### config.mk
export PLATFORM = asap7
export DESIGN_NAME = tx_arbiter
export DESIGN_NICKNAME = d
export VERILOG_FILES = /design/src/rtl/tx_arbiter.sv
export SDC_FILE = /design/constraint.sdc
export NUM_CORES = 1
export LEC_CHECK = 0
export BUFFER_PORTS_ARGS = -buffer_cell BUFx2_ASAP7_75t_R
export CORE_ASPECT_RATIO = 1.1
export CORE_MARGIN = 0.5
export CORE_UTILIZATION = 59
export CORNER = WC
export CTS_CLUSTER_DIAMETER = 10
export DETAILED_ROUTE_END_ITERATION = 12
export PLACE_DENSITY = 0.89
export SLEW_MARGIN = 40
export SYNTH_ARGS = -nofsm -noshare
export SYNTH_HDL_FRONTEND = slang
export SYNTH_SLANG_ARGS = --single-unit
### constraint.sdc
# times in ps, capacitances in fF
create_clock -name clk -period 1930 [get_ports clk]
set_clock_uncertainty 10 [all_clocks]
set_input_delay 386 -clock clk [delete_from_list [all_inputs] [get_ports clk]]
set_output_delay 386 -clock clk [all_outputs]
set_load 2 [all_outputs]
### src/rtl/tx_arbiter.sv
// tx_arbiter: round-robin scheduler sharing one UART transmitter between NUM_REQ byte sources
module tx_arbiter #(
  parameter int NUM_REQ      = 4,
  parameter int DATA_WIDTH   = 8,
  parameter int PARITY_ODD   = 0,
  parameter int CLKS_PER_BIT = 16
) (
  input  logic                          clk,
  input  logic                          reset,
  input  logic [NUM_REQ-1:0]            req_valid,
  input  logic [NUM_REQ*DATA_WIDTH-1:0] req_data,
  output logic [NUM_REQ-1:0]            req_ack,
  output logic                          tx_enable,
  output logic [DATA_WIDTH:0]           tx_data,
  output logic                          baud_clk,
  input  logic                          tx_busy,
  output logic [$clog2(NUM_REQ)-1:0]    grant_id,
  output logic                          ctrl_busy,
  output logic [15:0]                   frame_count
);
  localparam int PW = $clog2(NUM_REQ);
  localparam int CW = $clog2(CLKS_PER_BIT);
  typedef enum logic [1:0] {IDLE, LOAD, WAIT_BUSY, WAIT_DONE} state_t;
  state_t                state_q, state_d;
  logic [PW-1:0]         rr_ptr_q, rr_ptr_d, grant_q, grant_d, win, idx;
  logic [DATA_WIDTH:0]   data_q, data_d;
  logic [DATA_WIDTH-1:0] win_byte;
  logic [CW-1:0]         baud_q, baud_d;
  logic [1:0]            tmo_q, tmo_d;
  logic [15:0]           count_q, count_d;
  logic                  counting;
  // Descending scan so the valid index closest to rr_ptr is assigned last and wins
  always_comb begin
    win      = '0;
    idx      = '0;
    win_byte = '0;
    for (int k = NUM_REQ - 1; k >= 0; k--) begin
      idx = PW'((int'(rr_ptr_q) + k) % NUM_REQ);
      if (req_valid[idx]) win = idx;
    end
    for (int i = 0; i < NUM_REQ; i++)
      if (win == PW'(i)) win_byte = req_data[i*DATA_WIDTH +: DATA_WIDTH];
  end
  assign counting = state_q == WAIT_BUSY || state_q == WAIT_DONE;
  assign baud_clk = counting && baud_q == CW'(CLKS_PER_BIT - 1);
  assign baud_d   = !counting ? '0 : baud_clk ? '0 : baud_q + 1'b1;
  always_comb begin
    state_d  = state_q;
    rr_ptr_d = rr_ptr_q;
    grant_d  = grant_q;
    data_d   = data_q;
    tmo_d    = tmo_q;
    count_d  = count_q;
    case (state_q)
      IDLE:
        if (|req_valid && !tx_busy) begin
          state_d  = LOAD;
          grant_d  = win;
          rr_ptr_d = win == PW'(NUM_REQ - 1) ? '0 : win + 1'b1;
          data_d   = {^win_byte ^ 1'(PARITY_ODD), win_byte};
        end
      LOAD: begin
        state_d = WAIT_BUSY;
        tmo_d   = '0;
      end
      WAIT_BUSY:
        if (tx_busy) state_d = WAIT_DONE;
        else if (tmo_q == 2'd3) state_d = IDLE;
        else tmo_d = tmo_q + 1'b1;
      WAIT_DONE:
        if (!tx_busy) begin
          state_d = IDLE;
          count_d = count_q + 1'b1;
        end
      default: state_d = IDLE;
    endcase
  end
  always_ff @(posedge clk or negedge reset)
    if (!reset) begin
      state_q  <= IDLE;
      rr_ptr_q <= '0;
      grant_q  <= '0;
      data_q   <= '0;
      baud_q   <= '0;
      tmo_q    <= '0;
      count_q  <= '0;
    end else begin
      state_q  <= state_d;
      rr_ptr_q <= rr_ptr_d;
      grant_q  <= grant_d;
      data_q   <= data_d;
      baud_q   <= baud_d;
      tmo_q    <= tmo_d;
      count_q  <= count_d;
    end
  assign tx_enable   = state_q == LOAD;
  assign req_ack     = tx_enable ? NUM_REQ'(1) << grant_q : '0;
  assign tx_data     = data_q;
  assign grant_id    = grant_q;
  assign ctrl_busy   = state_q != IDLE;
  assign frame_count = count_q;
endmodule
==> out/qor.txt, run 1 <==
Status: complete, no violations
CTS clk-pin slew, worst paths: 45 ps
P&R area growth vs syn: 22.84%
Io pins: 73
Initial core utilization: 60.64%
Ratio of final minimum period to clock period: 46.47%
NumNets Final: 420
Die area: 83.73 um^2
Share of cells above drive strength 1: 39.63%
Hold path depth: 1
Final Hold Vio Count: 0
GRT overflow: 0
Netlist Area Pre-Place: 39.19 um^2
Worst stage delay on the critical path: 90 ps
Clock power frac: 8.8%
M2 WL: 236 um
CP Data Required Time: 1967 ps
Max_slew headroom: 43.67%
Vias in the first global route: 2667
Sequential share of power: 32.7%
Worst r2r path cells: 9
Startpoint types: input pin
Row cnt: 31
1st-iter DRT viols: 42
Fillers: 342
Gpl congestion: 0.5575
Final setup fails: 0
Vias per cell: 6.449
HPWL Detailed: 559.8 um
Die Y: 9.547 um
Die width: 8.770 um
Routed Antenna Nets: 0
# diodes: 0
FMAX: 1115 MHz
Clk root buf: BUFx2
Levels on crit path: 9
Total wire length: 669 um
Routed length per placed instance: 1.510 um
CTS Buf Count: 5
Crit path buffers/inverters: 1
Port Buf Inserts: 72
Post-route worst setup slack: 1033 ps
Clk Latency, worst-skew pair: 76 ps
Post-place setup slack: 956.3 ps
Max Cap Violations: 0
Switching part of the total: 40.84%
CP Class: input pin to register
Fin crit period: 896.8 ps
Total track usage: 10.17%
CP Max Fanout: 8
DR pass1 iterations: 2
H-Tree Depth: 2
Syn Area/Cell: 0.1446 um^2
Sequential fraction of the synthesis area: 35.79%
Critical Path Most Common Cell: OR3x1
M3 routed WL: 360 um
Hold slack: 70.55 ps
Worst VDD drop: 0.0005399 V
YS warnings: 1
Postcts setup bufs: 0
CORE AREA: 64.63 um^2
TNS Setup: 0 ps
Worst Path Arrival: 934 ps
Pwr Density: 2130 mW/mm^2
Critical Path End Type: register
Kind of cell adding the most delay to the critical path: simple AND/OR/NAND/NOR gates
Worst-margin pin slew: 180.2 ps
CP max stage cell: OR5x1
Max-slew violations: 0
Hold Path Class: register to register
Psw: 0.04188 mW
Library cells used by synthesis: 29
Pin count of the biggest net entering global routing: 38
Cell chain of the critical path: BUFx2 -> OR5x1 -> OR3x1 -> OR3x1 -> OR4x1 -> OR4x1 -> OR3x1 -> NOR2x1 -> XNOR2x2
DRC: 0
Vias: 2857
Clock Tree Buf Depth: 2
DR WL M4: 53 um
Final instance area: 48.14 um^2
Sink Count: 37
RSZ-0062 raised after global routing: no
Layout Utilization: 74.49%
First-pass GRT wire length: 1.124 mm
Hold-fix buffers at CTS: 0
Resized Gates After CTS: 0
FF+latch count, synth: 37
Clock tree from TritonCTS: done
Comb pwr share: 58.6%
Post-DP Area: 47.36 um^2
Synth Instances: 271
Leak: 416.3 nW
Internal power: 0.06023 mW
## placed cells by master (no fill, tap or decap), types with 4 or more instances in the layout
| cell | netlist | layout |
|---|---|---|
| TIEHIx1 | 1 | 37 |
| AND2x2 | 11 | 11 |
| OR4x1 | 5 | 5 |
| AO211x2 | 17 | 17 |
| DFFASRHQNx1 | 37 | 37 |
| XNOR2x2 | 12 | 12 |
| OA211x2 | 8 | 8 |
| AO31x2 | 5 | 5 |
| AND4x1 | 12 | 12 |
| AO221x1 | 7 | 7 |
| NAND3x1 | 4 | 4 |
| INVx1 | 51 | 51 |
| AO21x1 | 14 | 14 |
| AOI211x1 | 10 | 10 |
| AND3x1 | 17 | 17 |
| OAI21x1 | 10 | 10 |
| OA21x2 | 4 | 4 |
| BUFx3 | 1 | 6 |
| BUFx2 | 13 | 81 |
| OR3x1 | 13 | 13 |
## flip-flops by register name (all words and copies together), names as in the netlist
signal	cells
baud_q	4
tmo_q	2
tx_data	9
state_q	2
rr_ptr_q	2
grant_id	2
frame_count	16
## cell usage after synthesis (all sizes together)
library cell,number,area (um^2)
AOI211,10,1.750
OAI21,10,1.166
OR2,3,0.2624
OR4,5,0.5103
OR3,13,1.137
AO21,14,1.225
NAND2,3,0.2624
XNOR2,12,1.925
DFFASRHQN,37,14.03
BUF,14,1.035
TIEHI,1,0.04374
INV,51,2.231
OA31,1,0.2187
XOR2,2,0.3208
OA21,4,0.4082
NAND3,4,0.6415
AOI221,2,0.4082
AND3,17,1.487
AOI21,3,0.3499
AND2,11,0.9623
AO211,17,3.966
AO22,1,0.1312
AO31,5,1.166
NOR2,3,0.2624
OR5,1,0.1166
OA211,8,0.9331
AND4,12,1.225
AO221,7,1.021
## layout make-up
type                       count  area (um^2)  area share (%)
multi-input combinational    168        21.86           45.40
inverter                      51        2.231           4.634
tap                           62        1.808           3.755
clock buffer                   7       0.6124           1.272
timing repair buffer          81        5.992           12.45
tie                           37        1.618           3.362
sequential                    37        14.03           29.13
## cells by family (layout without fill, tap and decap cells)
group,count (synthesis),count (layout),synth area share [%]
compound gates,82,82,32.51
xor+xnor,14,14,5.729
buf+inv,65,139,8.333
flops,37,37,35.79
other cells,1,37,0.1116
simple gates,72,72,17.52
## power by group through the flow
stage | Clock [mW] | Sequential [mW] | Combinational, mW
floorplan | 0 | 0.0317 | 0.0500
global placement | 0 | 0.0337 | 0.0579
detailed placement | 0 | 0.0339 | 0.0599
CTS | 0.00914 | 0.0334 | 0.0599
global route | 0.00966 | 0.0340 | 0.0629
finish | 0.00897 | 0.0335 | 0.0601
## routing by layer
metal,share of wire (%),GRT usage (%)
M2,35,21.03
M3,54,21.98
M4,7.9,3.011
M5,2.8,3.407
M6,0,0
M7,0,0
## worst paths after layout
path | startpoint | to | slack [ps]
min in group asynchronous | reset | grant_id[0]$_DFFE_PN0P_ | 313
max in group asynchronous | reset | frame_count[6]$_DFFE_PN0P_ | 1549
worst min register to register | tx_data[7]$_DFFE_PN0P_ | tx_data[7]$_DFFE_PN0P_ | 71
worst min-delay path | tx_data[7]$_DFFE_PN0P_ | tx_data[7]$_DFFE_PN0P_ | 71
worst max register to register | rr_ptr_q[1]$_DFFE_PN0P_ | tx_data[8]$_DFFE_PN0P_ | 1227
worst max-delay path | tx_busy | frame_count[15]$_DFFE_PN0P_ | 1033
## metrics by stage
stage / std cells / total power, mW
after floorplan: 307 / 0.08170
after global placement: 429 / 0.09157
after detailed placement: 434 / 0.09381
after CTS: 441 / 0.1025
after global routing: 443 / 0.1066
final: 443 / 0.1025
Power figures use the tool's default switching activity.
==> run 2: changes to the inputs <==
- ABC_AREA: default -> 1
- CORE_UTILIZATION: 59 -> 50
- PLACE_DENSITY: 0.89 -> 0.8
- clock period: 1930 -> 725 ps (I/O delays scaled with it)
==> run 2 against run 1 <==
Net effect:
- sequential share of layout area fell by 1.8 points
- area after synthesis rose by 8.6%
- utilization fell by 12 points
- die area rose by 25%
- critical path type is now register to register
- cell area rose by 6.5%
- final cell count rose by 10%
- non-clock buffer count rose by 2
- worst setup slack got worse by 1000 ps
- first-iteration DRC count fell by 43%
- wire length fell by 4.9%
==> out/qor.txt, run 2 <==
Max Cap Violations: 0 (unchanged)
Vias per cell: 5.551 (was 6.449)
Dominant cells by area after synthesis: DFFASRHQNx1 (33%), NAND3x1 (12%), NOR2x1 (7.4%) (was DFFASRHQNx1 (36%), AO211x2 (10%), INVx1 (5.7%))
Final setup fails: 0 (unchanged)
Die Y: 10.68 um (was 9.547 um)
Most common cell after layout, fill and taps aside: BUFx2 (unchanged)
DR pass1 iterations: 4 (was 2)
R2R setup slack: 29 ps (was 1227 ps)
CP Max Fanout: 17 (was 8)
Cell Count, Final, Fillers Out: 488 (was 443)
DRC: 0 (unchanged)
Post-route worst setup slack: 29.44 ps (was 1033 ps)
Clock tree from TritonCTS: done (unchanged)
Gpl congestion: 0.5218 (was 0.5575)
Die area: 104.6 um^2 (was 83.73 um^2)
Worst r2r path cells: 15 (was 9)
RSZ-0062 raised after global routing: no (unchanged)
TNS Setup: 0 ps (unchanged)
Initial core utilization: 51.46% (was 60.64%)
Sink Count: 37 (unchanged)
Post-place setup slack: 6.879 ps (was 956.3 ps)
Critical R2R Launch: rr_ptr_q[0]$_DFFE_PN0P_ (was rr_ptr_q[1]$_DFFE_PN0P_)
Worst Path Arrival: 728 ps (was 934 ps)
CP Data Required Time: 758 ps (was 1967 ps)
M3 routed WL: 331 um (was 360 um)
H-Tree Depth: 2 (unchanged)
Top-area cell type share of the netlist area: 32.97% (was 35.79%)
Clk root buf: BUFx2 (unchanged)
Final Hold Vio Count: 0 (unchanged)
First-pass GRT wire length: 1.129 mm (was 1.124 mm)
M2 WL: 235 um (was 236 um)
YS warnings: 1 (unchanged)
Total wire length: 636 um (was 669 um)
# diodes: 0 (unchanged)
FF+latch count, synth: 37 (unchanged)
Top cells by count, synth: INVx1 (47), DFFASRHQNx1 (37), NOR2x1 (36) (was INVx1 (51), DFFASRHQNx1 (37), AND3x1 (17), AO211x2 (17), AO21x1 (14))
Most frequent cells in the layout: BUFx2 (83), INVx1 (47), DFFASRHQNx1 (37), TIEHIx1 (37), NOR2x1 (36) (was BUFx2 (81), INVx1 (51), DFFASRHQNx1 (37), TIEHIx1 (37))
Routed Antenna Nets: 0 (unchanged)
Number of flip-flops under the largest register name: 16 (unchanged)
Fillers: 471 (was 342)
Startpoint types: register (was input pin)
Fin crit period: 695.6 ps
CTS clk-pin slew, worst paths: 53 ps (was 45 ps)
Io pins: 73 (unchanged)
Pin count of the biggest net entering global routing: 38 (unchanged)
Sequential fraction of the synthesis area: 32.97% (was 35.79%)
Max_slew headroom: 47.32% (was 43.67%)
Vias in the first global route: 2755 (was 2667)
CTS Buf Count: 5 (unchanged)
Hold Path Class: input pin to async pin (was register to register)
Primary FF master, synth: DFFASRHQNx1 (unchanged)
Netlist Area Pre-Place: 42.54 um^2 (was 39.19 um^2)
Most common cell in the netlist: INVx1 (unchanged)
GRT overflow: 0 (unchanged)
Clock Tree Buf Depth: 2 (unchanged)
Library cells used by synthesis: 29 (unchanged)
DR WL M4: 46 um (was 53 um)
NumNets Final: 456 (was 420)
FMAX: 1438 MHz
P&R area growth vs syn: 20.56% (was 22.84%)
Clk Latency, worst-skew pair: 77 ps (was 76 ps)
HPWL Detailed: 549.1 um (was 559.8 um)
Status: complete, no violations (unchanged)
CP Class: register to register (was input pin to register)
Ratio of final minimum period to clock period: 95.94%
Total track usage: 8.181% (was 10.17%)
CORE AREA: 82.67 um^2 (was 64.63 um^2)
Share of cells above drive strength 1: 38.04% (was 39.63%)
Hold slack: 70.09 ps (was 70.55 ps)
Largest area contributor in the netlist: DFFASRHQNx1 (unchanged)
Routed length per placed instance: 1.303 um (was 1.510 um)
1st-iter DRT viols: 24 (was 42)
# placed instances: 479 (was 434)
R2r endpoint: tx_data[8]$_DFFE_PN0P_ (unchanged)
Row cnt: 35 (was 31)
Syn Area/Cell: 0.1404 um^2 (was 0.1446 um^2)
Port Buf Inserts: 72 (unchanged)
Synth Instances: 303 (was 271)
Async set or reset register ratio after synthesis: 100.0% (unchanged)
Vias: 2709 (was 2857)
Max-slew violations: 0 (unchanged)
Worst-margin pin slew: 168.6 ps (was 180.2 ps)
Die width: 9.795 um (was 8.770 um)
Critical Path End Type: register (unchanged)
==> run 2: changes by cell type after synthesis, moves of 13 or more <==
cell	change
AO211x2	-17
NAND3x1	+28
XOR2x2	+15
NAND2x1	+17
NOR2x1	+33
NAND2x2	+13
==> run 2: cells by family after synthesis <==
logic type	share of synthesized area, %
other	0.1028
AOI/OAI and AO/OA	9.459
DFF	32.97
and+or+nand+nor	37.35
buffers and inverters	10.45
xor gates and xnor gates	9.664
==> run 2: worst max path at each step <==
stage	start	to	slack (ps)
6_report	rr_ptr_q[0]$_DFFE_PN0P_	tx_data[8]$_DFFE_PN0P_	29
4_1_cts	rr_ptr_q[0]$_DFFE_PN0P_	tx_data[8]$_DFFE_PN0P_	2
3_5_place_dp	req_valid[2]	tx_data[8]$_DFFE_PN0P_	7
2_1_floorplan	rr_ptr_q[0]$_DFFE_PN0P_	tx_data[8]$_DFFE_PN0P_	69
3_3_place_gp	tx_busy	frame_count[14]$_DFFE_PN0P_	18
5_1_grt	rr_ptr_q[0]$_DFFE_PN0P_	tx_data[8]$_DFFE_PN0P_	0.9
==> run 2: timing repair <==
item                                    CTS  global route
endpoints found under the setup margin    0             1
hold endpoints to repair                  0             0
gates resized for setup                   0             3
hold buffers                              0             0
setup buffers                             0             1
==> run 2: final cells by class <==
class                      count  area [um^2]  share of cell area, %
timing repair buffer          83        6.313                  12.31
inverter                      54        2.552                  4.974
clock buffer                   7       0.6124                  1.194
clock inverter                 1      0.07290                 0.1421
sequential                    37        14.03                  27.35
tap                           70        2.041                  3.980
tie                           37        1.618                  3.155
multi-input combinational    199        24.06                  46.90
==> run 2: routing by layer <==
layer | GRT usage, % | vias to the layer above | share of wire, %
M1 | - | 1113 | -
M2 | 17.32 | 1434 | 37
M3 | 17.39 | 124 | 52
M4 | 2.884 | 38 | 7.2
M5 | 2.177 | 0 | 3.5
M6 | 0 | 0 | 0
M7 | 0 | - | 0
==> run 2: per-stage QoR <==
| step | instance area (um^2) | util [%] |
|---|---|---|
| 2_1_floorplan | 44.12 | - |
| 3_3_place_gp | 50.46 | 61.04 |
| 3_5_place_dp | 50.48 | 61.06 |
| 4_1_cts | 51.16 | 61.89 |
| 5_1_grt | 51.29 | 62.05 |
| 6_report | 51.29 | 62.05 |
==> run 2: critical path, stage by stage (launching register included) <==
cell and delay (ps):
DFFASRHQNx1 136, INVx2 47, AND2x2 46, OAI21x1 27, NAND2x1 35, OAI21x1 27, NAND2x1 24, OAI21x1 18
BUFx6f 47, NAND3x1 30, NAND2x1 20, NOR2x1 27, XNOR2x2 61, XOR2x1 42, XOR2x1 42, OAI21x1 19
Power of run 2 is left out: the tool's default activity adds up to more than one toggle a clock period on the data nets, which glitch-free logic cannot reach.
==> run 3: changes to the inputs <==
- ABC_AREA: 1 -> default
- PLACE_DENSITY: 0.8 -> 0.81
- RECOVER_POWER: default -> 25
==> run 3 against run 2 <==
Net effect:
- global-route usage grew 0.64 points
- first-iteration DRC count up 63%
- worst setup slack improved by 7.4 ps
- hold slack improved by 2.5 ps
- final cell count decreased by 6.8%
- sequential cell count did not move
- sequential share of layout area rose by 1.3 points
- critical endpoint unchanged
==> out/qor.txt, run 3 (synthesis results as in run 1) <==
Status: complete, no violations (unchanged)
Cell chain of the critical path: INVx1 -> AO21x1 -> AO221x1 -> BUFx3 -> AND3x1 -> AO211x2 -> AO211x2 -> OA211x2 -> OA31x2 (was INVx2 -> AND2x2 -> OAI21x1 -> NAND2x1 -> OAI21x1 -> NAND2x1 -> OAI21x1 -> BUFx6f -> NAND3x1 -> NAND2x1 -> NOR2x1 -> XNOR2x2 -> XOR2x1 -> XOR2x1 -> OAI21x1)
Postcts setup bufs: 0 (unchanged)
Clk Latency, worst-skew pair: 77 ps (about the same)
CTS Buf Count: 5 (unchanged)
Share of cells above drive strength 1: 40.57% (was 38.04%)
Vias in the first global route: 2766 (was 2755)
WHS Endpoint: tx_data[7]$_DFFE_PN0P_
Die Y: 10.29 um (was 10.68 um)
Clock tree from TritonCTS: done (unchanged)
GRT overflow: 0 (unchanged)
CTS clk-pin slew, worst paths: 51 ps (was 53 ps)
Resized Gates After CTS: 0 (unchanged)
Fin crit period: 688.1 ps (was 695.6 ps)
Total track usage: 8.819% (was 8.181%)
Clock Tree Buf Depth: 2 (unchanged)
Port Buf Inserts: 72 (unchanged)
CP max stage cell: DFFASRHQNx1 (unchanged)
DR WL M4: 63 um (was 46 um)
Worst VDD drop: 0.001384 V
Routed length per placed instance: 1.492 um (was 1.303 um)
Hold Path Origin: tx_data[7]$_DFFE_PN0P_
Io pins: 73 (unchanged)
Critical Path End Type: register (unchanged)
Vias per cell: 6.301 (was 5.551)
Hold Path Class: register to register (was input pin to async pin)
P&R area growth vs syn: 24.96% (was 20.56%)
Final Hold Vio Count: 0 (unchanged)
Die area: 97.10 um^2 (was 104.6 um^2)
R2R setup slack: 37 ps (was 29 ps)
Max_slew headroom: 25.63% (was 47.32%)
Clk root buf: BUFx2 (unchanged)
Max Cap Violations: 0 (unchanged)
Worst Path Arrival: 728 ps (about the same)
CP Max Fanout: 16 (was 17)
1st-iter DRT viols: 39 (was 24)
CP Class: register to register (unchanged)
Pwr Density: 5728 mW/mm^2
Number of flip-flops under the largest register name: 16 (unchanged)
Hold path depth: 1
DR pass1 iterations: 2 (was 4)
TNS Setup: 0 ps (unchanged)
Worst r2r path cells: 9 (was 15)
Sink Count: 37 (unchanged)
Total wire length: 679 um (was 636 um)
HPWL Detailed: 570.2 um (was 549.1 um)
Cell Count, Final, Fillers Out: 455 (was 488)
Hold slack: 72.54 ps (was 70.09 ps)
Critical R2R Launch: rr_ptr_q[1]$_DFFE_PN0P_ (was rr_ptr_q[0]$_DFFE_PN0P_)
R2r endpoint: tx_data[8]$_DFFE_PN0P_ (unchanged)
DRC: 0 (unchanged)
CP Data Required Time: 765 ps (was 758 ps)
Most common cell after layout, fill and taps aside: BUFx2 (unchanged)
# diodes: 0 (unchanged)
FMAX: 1453 MHz (was 1438 MHz)
Critical Path Most Common Cell: AO211x2 (was OAI21x1)
Ratio of final minimum period to clock period: 94.91% (was 95.94%)
Leak: 428.4 nW
Hold-fix buffers at CTS: 0 (unchanged)
Design Power: 0.2805 mW
Worst-margin pin slew: 238.0 ps (was 168.6 ps)
Most frequent cells in the layout: BUFx2 (86), INVx1 (51), DFFASRHQNx1 (37), TIEHIx1 (37) (was BUFx2 (83), INVx1 (47), DFFASRHQNx1 (37), TIEHIx1 (37), NOR2x1 (36))
Worst stage delay on the critical path: 153 ps (was 136 ps)
Vias: 2867 (was 2709)
Layout Utilization: 63.74% (was 62.05%)
Die width: 9.441 um (was 9.795 um)
Final setup fails: 0 (unchanged)
Max-slew violations: 0 (unchanged)
Row cnt: 34 (was 35)
# placed instances: 445 (was 479)
Gpl congestion: 0.5352 (was 0.5218)
H-Tree Depth: 2 (unchanged)
Startpoint types: register (unchanged)
NumNets Final: 425 (was 456)
Pin count of the biggest net entering global routing: 38 (unchanged)
CORE AREA: 76.84 um^2 (was 82.67 um^2)
M3 routed WL: 357 um (was 331 um)
Routed Antenna Nets: 0 (unchanged)
M2 WL: 240 um (was 235 um)
Initial core utilization: 51.01% (was 51.46%)
RSZ-0062 raised after global routing: no (unchanged)
Post-route worst setup slack: 36.88 ps (was 29.44 ps)
Final instance area: 48.97 um^2 (was 51.29 um^2)
Post-DP Area: 47.90 um^2 (was 50.48 um^2)
Post-place setup slack: 35.49 ps (was 6.879 ps)
First-pass GRT wire length: 1.146 mm (was 1.129 mm)
==> run 3: layout make-up <==
cell class | count | area [um^2]
Fill cell | 412 | 27.86
Multi-Input combinational cell | 168 | 21.86
Sequential cell | 37 | 14.03
Timing Repair Buffer | 86 | 6.342
Inverter | 51 | 2.231
Tap cell | 68 | 1.983
Tie cell | 37 | 1.618
Clock buffer | 8 | 0.9185
==> run 3: worst max-delay path by stage <==
stage / start / endpoint / cells after the start
detailed placement: req_valid[0] / tx_data[8]$_DFFE_PN0P_ / 10
CTS: rr_ptr_q[1]$_DFFE_PN0P_ / tx_data[8]$_DFFE_PN0P_ / 9
floorplan: tx_busy / frame_count[15]$_DFFE_PN0P_ / 9
global route: rr_ptr_q[1]$_DFFE_PN0P_ / tx_data[8]$_DFFE_PN0P_ / 9
finish: rr_ptr_q[1]$_DFFE_PN0P_ / tx_data[8]$_DFFE_PN0P_ / 9
global placement: req_valid[0] / tx_data[8]$_DFFE_PN0P_ / 10
==> run 3: routing by layer <==
metal / track usage (%) / up-vias / part of all wire, %
M1: - / 1152 / -
M2: 18.97 / 1532 / 35
M3: 18.89 / 157 / 53
M4: 2.685 / 26 / 9.3
M5: 2.299 / 0 / 2.5
M6: 0 / 0 / 0
M7: 0 / - / 0
==> run 3: worst max-delay path, delay by kind of cell (launching register included) <==
family	cells	cell delay [ps]
buf+inv	2	133
flops	1	153
simple gates	1	59
compound gates	6	300
==> run 3: where the power goes <==
group	internal (mW)	leakage [nW]	switching, mW
sequential	0.0696	89.1	0.0163
clock	0.0173	15.6	0.0147
combinational	0.0811	324	0.0810
total	0.168	428	0.112
